### src/rtl/pc_pkg.sv
// Shared types and constants for the program-counter fetch sequencer.
package pc_pkg;

    localparam int                  PC_WIDTH      = 6;
    localparam logic [PC_WIDTH-1:0] RESET_PC      = '0;
    localparam int                  FETCH_TIMEOUT = 16;
    localparam int                  FETCH_CNT_W   = 8;
    localparam int                  TIMER_W       = 8;

    typedef enum logic [2:0] {
        ST_IDLE   = 3'd0,
        ST_REQ    = 3'd1,
        ST_UPDATE = 3'd2,
        ST_HALT   = 3'd3,
        ST_ERR    = 3'd4
    } fetch_state_e;

    function automatic logic [FETCH_CNT_W-1:0] sat_inc(input logic [FETCH_CNT_W-1:0] v);
        return (&v) ? v : v + FETCH_CNT_W'(1);
    endfunction

endpackage

### src/rtl/fetch_timer.sv
// Clear/enable up-counter with a terminal-count flag against a loadable compare value.
module fetch_timer #(
    parameter int W = 8
) (
    input  logic         clk,
    input  logic         rst_n,
    input  logic         clr_i,
    input  logic         en_i,
    input  logic [W-1:0] tc_val_i,
    output logic [W-1:0] count_o,
    output logic         tc_o
);

    logic [W-1:0] count_q;
    logic [W-1:0] count_d;

    // Clear has priority so a restart in the same cycle never counts.
    always_comb begin
        count_d = count_q;
        if (clr_i) begin
            count_d = '0;
        end else if (en_i) begin
            count_d = count_q + W'(1);
        end
    end

    always_ff @(posedge clk or negedge rst_n) begin
        if (!rst_n) begin
            count_q <= '0;
        end else begin
            count_q <= count_d;
        end
    end

    assign count_o = count_q;
    assign tc_o    = (count_q == tc_val_i);

endmodule

### src/rtl/pc_fetch_ctrl.sv
// PC register and instruction-fetch handshake sequencer with halt, stall and timeout handling.
module pc_fetch_ctrl #(
    parameter int               WIDTH    = pc_pkg::PC_WIDTH,
    parameter logic [WIDTH-1:0] RESET_PC = WIDTH'(pc_pkg::RESET_PC),
    parameter int               TIMEOUT  = pc_pkg::FETCH_TIMEOUT
) (
    input  logic             clk,
    input  logic             rst_n,
    input  logic             run,
    input  logic             halt_req,
    input  logic             err_clr,
    input  logic             stall,
    input  logic [WIDTH-1:0] next_pc,
    input  logic             imem_ack,
    output logic [WIDTH-1:0] pc,
    output logic [WIDTH-1:0] pc_inc,
    output logic             imem_req,
    output logic             instr_valid,
    output logic             halted,
    output logic             err,
    output logic [7:0]       fetch_count
);

    import pc_pkg::*;

    fetch_state_e           state_q, state_d;
    logic [WIDTH-1:0]       pc_q, pc_d;
    logic [FETCH_CNT_W-1:0] cnt_q, cnt_d;
    logic                   halt_q, halt_d;
    logic                   iv_q, iv_d;

    logic                   tmr_clr;
    logic                   tmr_en;
    logic                   tmr_tc;
    logic [TIMER_W-1:0]     tmr_count;

    fetch_timer #(
        .W (TIMER_W)
    ) u_req_timer (
        .clk      (clk),
        .rst_n    (rst_n),
        .clr_i    (tmr_clr),
        .en_i     (tmr_en),
        .tc_val_i (TIMER_W'(TIMEOUT - 1)),
        .count_o  (tmr_count),
        .tc_o     (tmr_tc)
    );

    always_comb begin
        state_d = state_q;
        pc_d    = pc_q;
        cnt_d   = cnt_q;
        tmr_clr = 1'b0;
        tmr_en  = 1'b0;
        halt_d  = halt_q | halt_req;
        iv_d    = (state_q == ST_REQ) && imem_ack;

        case (state_q)
            ST_IDLE: begin
                if (halt_q) begin
                    state_d = ST_HALT;
                end else if (run) begin
                    state_d = ST_REQ;
                    tmr_clr = 1'b1;
                end
            end
            ST_REQ: begin
                tmr_en = 1'b1;
                // An ack in the terminal cycle still completes the fetch.
                if (imem_ack) begin
                    state_d = ST_UPDATE;
                end else if (tmr_tc) begin
                    state_d = ST_ERR;
                end
            end
            ST_UPDATE: begin
                if (!stall) begin
                    pc_d  = next_pc;
                    cnt_d = sat_inc(cnt_q);
                    if (halt_q) begin
                        state_d = ST_HALT;
                    end else if (run) begin
                        state_d = ST_REQ;
                        tmr_clr = 1'b1;
                    end else begin
                        state_d = ST_IDLE;
                    end
                end
            end
            ST_HALT: begin
                state_d = ST_HALT;
            end
            ST_ERR: begin
                if (err_clr) begin
                    state_d = ST_IDLE;
                    tmr_clr = 1'b1;
                end
            end
            default: begin
                state_d = ST_IDLE;
            end
        endcase
    end

    always_ff @(posedge clk or negedge rst_n) begin
        if (!rst_n) begin
            state_q <= ST_IDLE;
            pc_q    <= RESET_PC;
            cnt_q   <= '0;
            halt_q  <= 1'b0;
            iv_q    <= 1'b0;
        end else begin
            state_q <= state_d;
            pc_q    <= pc_d;
            cnt_q   <= cnt_d;
            halt_q  <= halt_d;
            iv_q    <= iv_d;
        end
    end

    assign pc          = pc_q;
    assign pc_inc      = pc_q + WIDTH'(1);
    assign imem_req    = (state_q == ST_REQ);
    assign instr_valid = iv_q;
    assign halted      = (state_q == ST_HALT);
    assign err         = (state_q == ST_ERR);
    assign fetch_count = cnt_q;

endmodule

### config.mk
export PLATFORM = ihp-sg13g2
export DESIGN_NAME = pc_fetch_ctrl
export DESIGN_NICKNAME = d
export VERILOG_FILES = /design/src/rtl/pc_pkg.sv /design/src/rtl/fetch_timer.sv /design/src/rtl/pc_fetch_ctrl.sv
export SDC_FILE = /design/constraint.sdc
export NUM_CORES = 1
export LEC_CHECK = 0
export ABC_AREA = 1
export BUFFER_PORTS_ARGS = -buffer_cell sg13g2_buf_2
export CAP_MARGIN = 20
export CORE_MARGIN = 25
export CORE_UTILIZATION = 53
export CTS_CLUSTER_SIZE = 5
export DETAILED_ROUTE_END_ITERATION = 10
export GPL_TIMING_DRIVEN = 0
export PLACE_DENSITY = 0.81
export SLEW_MARGIN = 15
export SYNTH_ARGS = -nofsm -noshare
export SYNTH_HDL_FRONTEND = slang
export SYNTH_SLANG_ARGS = --single-unit
### constraint.sdc
create_clock -name clk -period 1.1 [get_ports clk]
set_input_delay 0 -clock clk [delete_from_list [all_inputs] [get_ports clk]]
set_output_delay 0 -clock clk [all_outputs]
set_load 0.03 [all_outputs]
==> results of run 1 <==
## Yosys cell counts, types with 4 or more instances
master,n,area [um2]
dfrbpq_1,27,1323
nand2_1,26,188.7
inv_1,18,97.98
nand3_1,14,127.0
nand2b_1,10,90.72
nor2_1,10,72.58
a21oi_1,8,72.58
nor2b_1,6,54.43
and3_1,5,63.50
mux2_1,5,90.72
xnor2_1,5,72.58
o21ai_1,4,36.29
## worst reg2reg max path, stage delays in order, from the launching register on
cell and delay [ns]:
dfrbpq_2 0.24, nand3_1 0.18, nor3_2 0.14, nand3_1 0.16, buf_1 0.12, nand3_1 0.05
nand2_1 0.06
## worst min path at each step
| stage | from | to | slack, ns | cells after the start |
|---|---|---|---|---|
| 2_1_floorplan | rst_n | fetch_count[2] | 0.1 | 0 |
| 3_3_place_gp | halt_req | halt_q | 0.17 | 2 |
| 3_5_place_dp | halt_req | halt_q | 0.17 | 2 |
| 4_1_cts | next_pc[4] | pc[4] | 0.0002 | 2 |
| 5_1_grt | stall | state_q[1] | 0.03 | 3 |
| 6_report | stall | state_q[1] | 0.04 | 3 |
## sequential cells by signal (all words and copies together), names as in the netlist
| register | flops |
|---|---|
| halt_q | 1 |
| pc | 6 |
| instr_valid | 1 |
| u_req_timer.count_o | 8 |
| state_q | 3 |
| fetch_count | 8 |
## metrics by stage
stage / cells / setup WS, ns / hold slack [ns] / total power (uW) / util
floorplan: 155 / 0.003358 / 0.09675 / 3016 / -
global placement: 191 / -0.03120 / 0.1661 / 3465 / 0.6496
detailed placement: 197 / -0.2245 / 0.1657 / 3541 / 0.6596
CTS: 215 / 0.01086 / 0.0002007 / 3863 / 0.7071
global route: 226 / -0.008093 / 0.02699 / 4184 / 0.7338
finish: 226 / 0.05585 / 0.03501 / 3967 / 0.7338
## cells by family (layout without fill, tap and decap cells)
| group | count (synthesis) | after routing |
|---|---|---|
| flip-flops | 27 | 27 |
| buffers and inverters | 20 | 91 |
| AO/OA/AOI/OAI | 13 | 13 |
| multiplexers | 5 | 5 |
| AND/OR/NAND/NOR | 82 | 82 |
| XOR/XNOR | 8 | 8 |
## final cells by class
| type | count | share of cell area |
|---|---|---|
| clock inverter | 1 | 0.001706 |
| sequential | 27 | 0.4178 |
| buffer | 2 | 0.005117 |
| clock buffer | 7 | 0.01876 |
| timing repair buffer | 63 | 0.1922 |
| inverter | 18 | 0.03070 |
| multi-input combinational | 108 | 0.3337 |
## power breakdown
part	total [uW]	internal [uW]	switching [uW]
sequential	2060	1830	234
combinational	1600	668	929
clock	306	114	191
total	3970	2610	1350
## layer usage
| metal | global-route usage | vias up | share of wire |
|---|---|---|---|
| Metal1 | - | 664 | - |
| Metal2 | 0.1366 | 592 | 0.57 |
| Metal3 | 0.06912 | 40 | 0.40 |
| Metal4 | 0 | 2 | 0.032 |
| Metal5 | 0 | - | 0.0015 |
## repair_timing
action | in CTS | in global routing
setup endpoints to repair | 10 | 16
gates resized for setup | 2 | 7
setup buffers | 3 | 9
hold buffers | 7 | 2
gates cloned | 0 | 0
hold endpoints to repair | 7 | 2
pin swaps | 2 | 4
==> impl_metrics.json, run 1 <==
{
  "outcome": "finished clean",
  "n_tap_cell": 0,
  "drive_above_1_share": 0.2522,
  "rrSetupSlack_ns": 0.06,
  "synth-xor-area-share": 0.04668,
  "cp-endpoint": "fetch_count[3]",
  "synthSimpleGateAreaFrac": 0.2910,
  "critPathTopFamily": "simple AND/OR/NAND/NOR gates",
  "place_hpwl_mm": 3.934,
  "synth.ff_latch_count": 27,
  "final-max-slew-violation-count": 0,
  "drt_iter0_markers": 68,
  "postSynthAreaPerCell_um2": 16.05,
  "multiInputGateArea_um2": 1065,
  "critical_path_buf_inv_count": 1,
  "core_um2": 4349,
  "final_area_um2": 3192,
  "worstMarginPinSlew_ns": 0.2245,
  "r2r_start": "fetch_count[0]",
  "fin_nets": 238,
  "synth_flop_cell": "dfrbpq_1",
  "rows": 17,
  "synth-seq-area-share": 0.5317,
  "start_util": 0.5720,
  "final_cell_mix": "buf_2 (43), nand2_1 (26), dfrbpq_1 (21)",
  "critPathLaunch": "fetch_count[0]",
  "dr_wl_metal4_um": 168,
  "vias": 1298,
  "detail-route-antenna-nets": 0,
  "yosysWarnings": 1,
  "dieArea_um2": 14040,
  "mostFrequentLayoutCell": "buf_2",
  "ys_types": 23,
  "firstDrtPassIters": 5,
  "finalHoldViolCount": 0,
  "grt_usage": 0.04941,
  "hold_path.class": "input pin to flop",
  "max_freq_ghz": 0.9577,
  "viasPerCell": 5.743,
  "clock_latency_ns": 0.19,
  "cts_tree": "done",
  "place_area_um2": 2869,
  "cp_max_fo": 6,
  "fin_setup_tns_ns": 0,
  "wl_per_cell_um": 23.56,
  "metal2Wirelength_mm": 3.040,
  "htreeDepth": 2,
  "portBuffers": 36,
  "synthMuxAreaShare": 0.03647,
  "cts.sinks": 27,
  "path_cells": "nand3_1 > nor3_2 > nand3_1 > buf_1 > nand3_1 > nand2_1",
  "synth_comb_area_leader": "simple AND/OR/NAND/NOR gates",
  "final.fill_count": 185,
  "powerDensity_nw_per_um2": 1243,
  "vdd_ir_drop_max_mv": 16.66,
  "criticalPathCategory": "flop to flop",
  "antenna_found_initial": 0,
  "synth_nets": 168,
  "io_pins": 37,
  "final-seq-area_um2": 1334,
  "grt_pass1_vias": 1219,
  "synthesis.area_um2": 2488,
  "clock_skew_ns": 0.006689,
  "drt-total-wl_mm": 5.324,
  "diodes": 0,
  "drv_fanout": 0,
  "die_h_um": 118.5,
  "critPathCaptureType": "flop",
  "wl_metal3_mm": 2.107,
  "cp.depth": 6,
  "required_ns": 1.19,
  "finalCriticalPeriod_ns": 1.044,
  "max_slew_margin": 0.9105,
  "numCtsBuffers": 5,
  "drv_cap": 0,
  "crit_top_cell": "nand3_1",
  "max_stage_delay_ns": 0.24,
  "r2r_cells": 6,
  "cts_root_buf": "buf_2",
  "synthCells": 155,
  "die_width_um": 118.5,
  "cts_buffer_depth": 2,
  "globalplace.congestion": 0.5701,
  "drc": 0,
  "syn_to_final_growth_pct": 28.30,
  "grt_overflow": 0,
  "grt_pass1_wl_mm": 7.761,
  "worst_setup_path_start_kind": "flop",
  "setup_viol": 0,
  "clk_pin_slew_ns": 0.07,
  "synth_compound_area_frac": 0.04813,
  "power_leakage_uw": 0.09562,
  "rr_endpoint": "fetch_count[3]",
  "period_share": 0.9492,
  "grt_start_max_net_pins": 9,
  "critical_path.slowest_cell": "dfrbpq_2",
  "arrival_ns": 1.13
}
Power figures use the tool's default switching activity.
==> run 2: changes to the inputs <==
--- a/config.mk
+++ b/config.mk
@@ -9,11 +9,11 @@
 export BUFFER_PORTS_ARGS = -buffer_cell sg13g2_buf_2
 export CAP_MARGIN = 20
 export CORE_MARGIN = 25
-export CORE_UTILIZATION = 53
+export CORE_UTILIZATION = 57
 export CTS_CLUSTER_SIZE = 5
 export DETAILED_ROUTE_END_ITERATION = 10
 export GPL_TIMING_DRIVEN = 0
-export PLACE_DENSITY = 0.81
+export PLACE_DENSITY = 0.87
 export SLEW_MARGIN = 15
 export SYNTH_ARGS = -nofsm -noshare
 export SYNTH_HDL_FRONTEND = slang
==> constraint.sdc (replaced) <==
create_clock -name clk -period 1.28 [get_ports clk]
set_input_delay 0 -clock clk [delete_from_list [all_inputs] [get_ports clk]]
set_output_delay 0 -clock clk [all_outputs]
set_load 0.03 [all_outputs]
==> impl_metrics.json, run 2 (synthesis gave the netlist of run 1 again) <==
{
  "outcome": "finished clean",
  "core_um2": 4195,
  "diodes": 0,
  "detail-route-antenna-nets": 0,
  "syn_to_final_growth_pct": 24.36,
  "finalCriticalPeriod_ns": 1.212,
  "power_leakage_uw": 0.09228,
  "io_pins": 37,
  "vdd_ir_drop_max_mv": 10.23,
  "metal2Wirelength_mm": 3.177,
  "drv_cap": 0,
  "drc": 0,
  "final-max-slew-violation-count": 0,
  "firstDrtPassIters": 4,
  "grt_overflow": 0,
  "hold_path.class": "input pin to flop",
  "wl_per_cell_um": 25.60,
  "vias": 1277,
  "max_stage_delay_ns": 0.23,
  "worstMarginPinSlew_ns": 0.2548,
  "critPathCaptureType": "flop",
  "arrival_ns": 1.31,
  "dr_wl_metal4_um": 245,
  "viasPerCell": 5.912,
  "cts_tree": "done",
  "grt_usage": 0.05776,
  "drt_iter0_markers": 106,
  "final_cell_mix": "buf_2 (42), dfrbpq_1 (27), nand2_1 (26)",
  "cp_max_fo": 8,
  "grt_start_max_net_pins": 9,
  "holdWs_ns": 0.1541,
  "numCtsBuffers": 5,
  "finalHoldViolCount": 0,
  "rows": 17,
  "cts_buffer_depth": 2,
  "mostFrequentLayoutCell": "buf_2",
  "worst_setup_path_start_kind": "flop",
  "critPathTopFamily": "simple AND/OR/NAND/NOR gates",
  "globalplace.congestion": 0.5391,
  "htreeDepth": 2,
  "grt_pass1_vias": 1279,
  "powerDensity_nw_per_um2": 1080,
  "start_util": 0.5930,
  "fin_nets": 230,
  "place_hpwl_mm": 4.095,
  "fin_setup_tns_ns": 0,
  "dieArea_um2": 13470,
  "drive_above_1_share": 0.2130,
  "critical_path_buf_inv_count": 2,
  "cts.sinks": 27,
  "period_share": 0.9472,
  "max_slew_margin": 0.8984,
  "clk_pin_slew_ns": 0.08,
  "n_tap_cell": 0,
  "drv_fanout": 0,
  "grt_pass1_wl_mm": 8.683,
  "die_width_um": 116.1,
  "setup_viol": 0,
  "critical_path.slowest_cell": "dfrbpq_1",
  "max_freq_ghz": 0.8248,
  "cts_root_buf": "buf_2",
  "criticalPathCategory": "flop to flop",
  "portBuffers": 36,
  "wl_metal3_mm": 2.107,
  "die_h_um": 116.1,
  "clock_skew_ns": 0.01064,
  "path_cells": "nor2_1 > nand2_1 > nor2_2 > buf_2 > buf_1 > mux2_1",
  "antenna_found_initial": 0,
  "clock_latency_ns": 0.21,
  "drt-total-wl_mm": 5.529,
  "power_uw": 3342,
  "rsz0062_at_grt": "false",
  "required_ns": 1.37
}
==> run 2: cell count changes in the layout (fill, tap and decap cells not counted) <==
cell | previous run | this run
buf_1 | 19 | 10
dfrbpq_1 | 21 | 27
dfrbpq_2 | 6 | 0
buf_2 | 43 | 42
buf_4 | 1 | 0
dlygate4sd3_1 | 9 | 10
nor2_1 | 9 | 10
nor2_2 | 2 | 1
nor2b_1 | 5 | 6
nor2b_2 | 1 | 0
nor3_1 | 2 | 3
nor3_2 | 3 | 2
==> run 2: per-stage QoR <==
step | util | instance area, um2 | std cells | worst slack, ns
final | 0.7375 | 3094 | 216 | 0.06759
after floorplan | - | 2488 | 155 | 0.1657
after detailed placement | 0.6812 | 2858 | 197 | 0.002391
after global placement | 0.6708 | 2814 | 191 | 0.1526
after global routing | 0.7375 | 3094 | 216 | 0.003289
after CTS | 0.7340 | 3079 | 214 | 0.07555
==> run 2: timing repair <==
item,in CTS,in global routing
endpoints found under the hold margin,10,0
pin swaps,1,1
resized for setup,0,0
setup endpoints to repair,5,6
hold buffers,10,0
setup buffers,1,2
cloned,0,0
==> run 2: layout make-up <==
cell class | instances | area [um2]
fill | 174 | 1101
timing repair buffer | 55 | 555.2
inverter | 18 | 97.98
clock buffer | 5 | 45.36
sequential | 27 | 1323
clock inverter | 1 | 5.443
multi-input combinational | 108 | 1051
buffer | 2 | 16.33
==> run 2: layer usage <==
| metal | part of all wire | global-route usage |
|---|---|---|
| Metal2 | 0.57 | 0.1658 |
| Metal3 | 0.38 | 0.07488 |
| Metal4 | 0.044 | 0.001699 |
| Metal5 | 0 | 0 |
==> run 2: path summary, 6_finish.rpt <==
check                                from                     end  slack [ns]  cells past startpoint
setup / recovery               state_q[2]                   pc[1]        0.07                      6
hold / removal                        run              state_q[0]        0.15                      5
setup reg to reg               state_q[2]                   pc[1]        0.07                      6
hold reg to reg            fetch_count[4]          fetch_count[4]        0.32                      2
max in group asynchronous           rst_n  u_req_timer.count_o[5]        0.90                      3
min in group asynchronous           rst_n  u_req_timer.count_o[1]        0.24                      3
==> run 2: tightest hold or removal path, cell delays in order <==
cell	delay, ns
buf_2	0.06
inv_1	0.06
nand4_1	0.12
nand3_1	0.06
a21oi_1	0.04
==> run 2: where the power goes <==
| group | switching (uW) | total [uW] | internal [uW] |
|---|---|---|---|
| combinational | 804 | 1330 | 523 |
| clock | 172 | 254 | 81.3 |
| sequential | 207 | 1760 | 1550 |
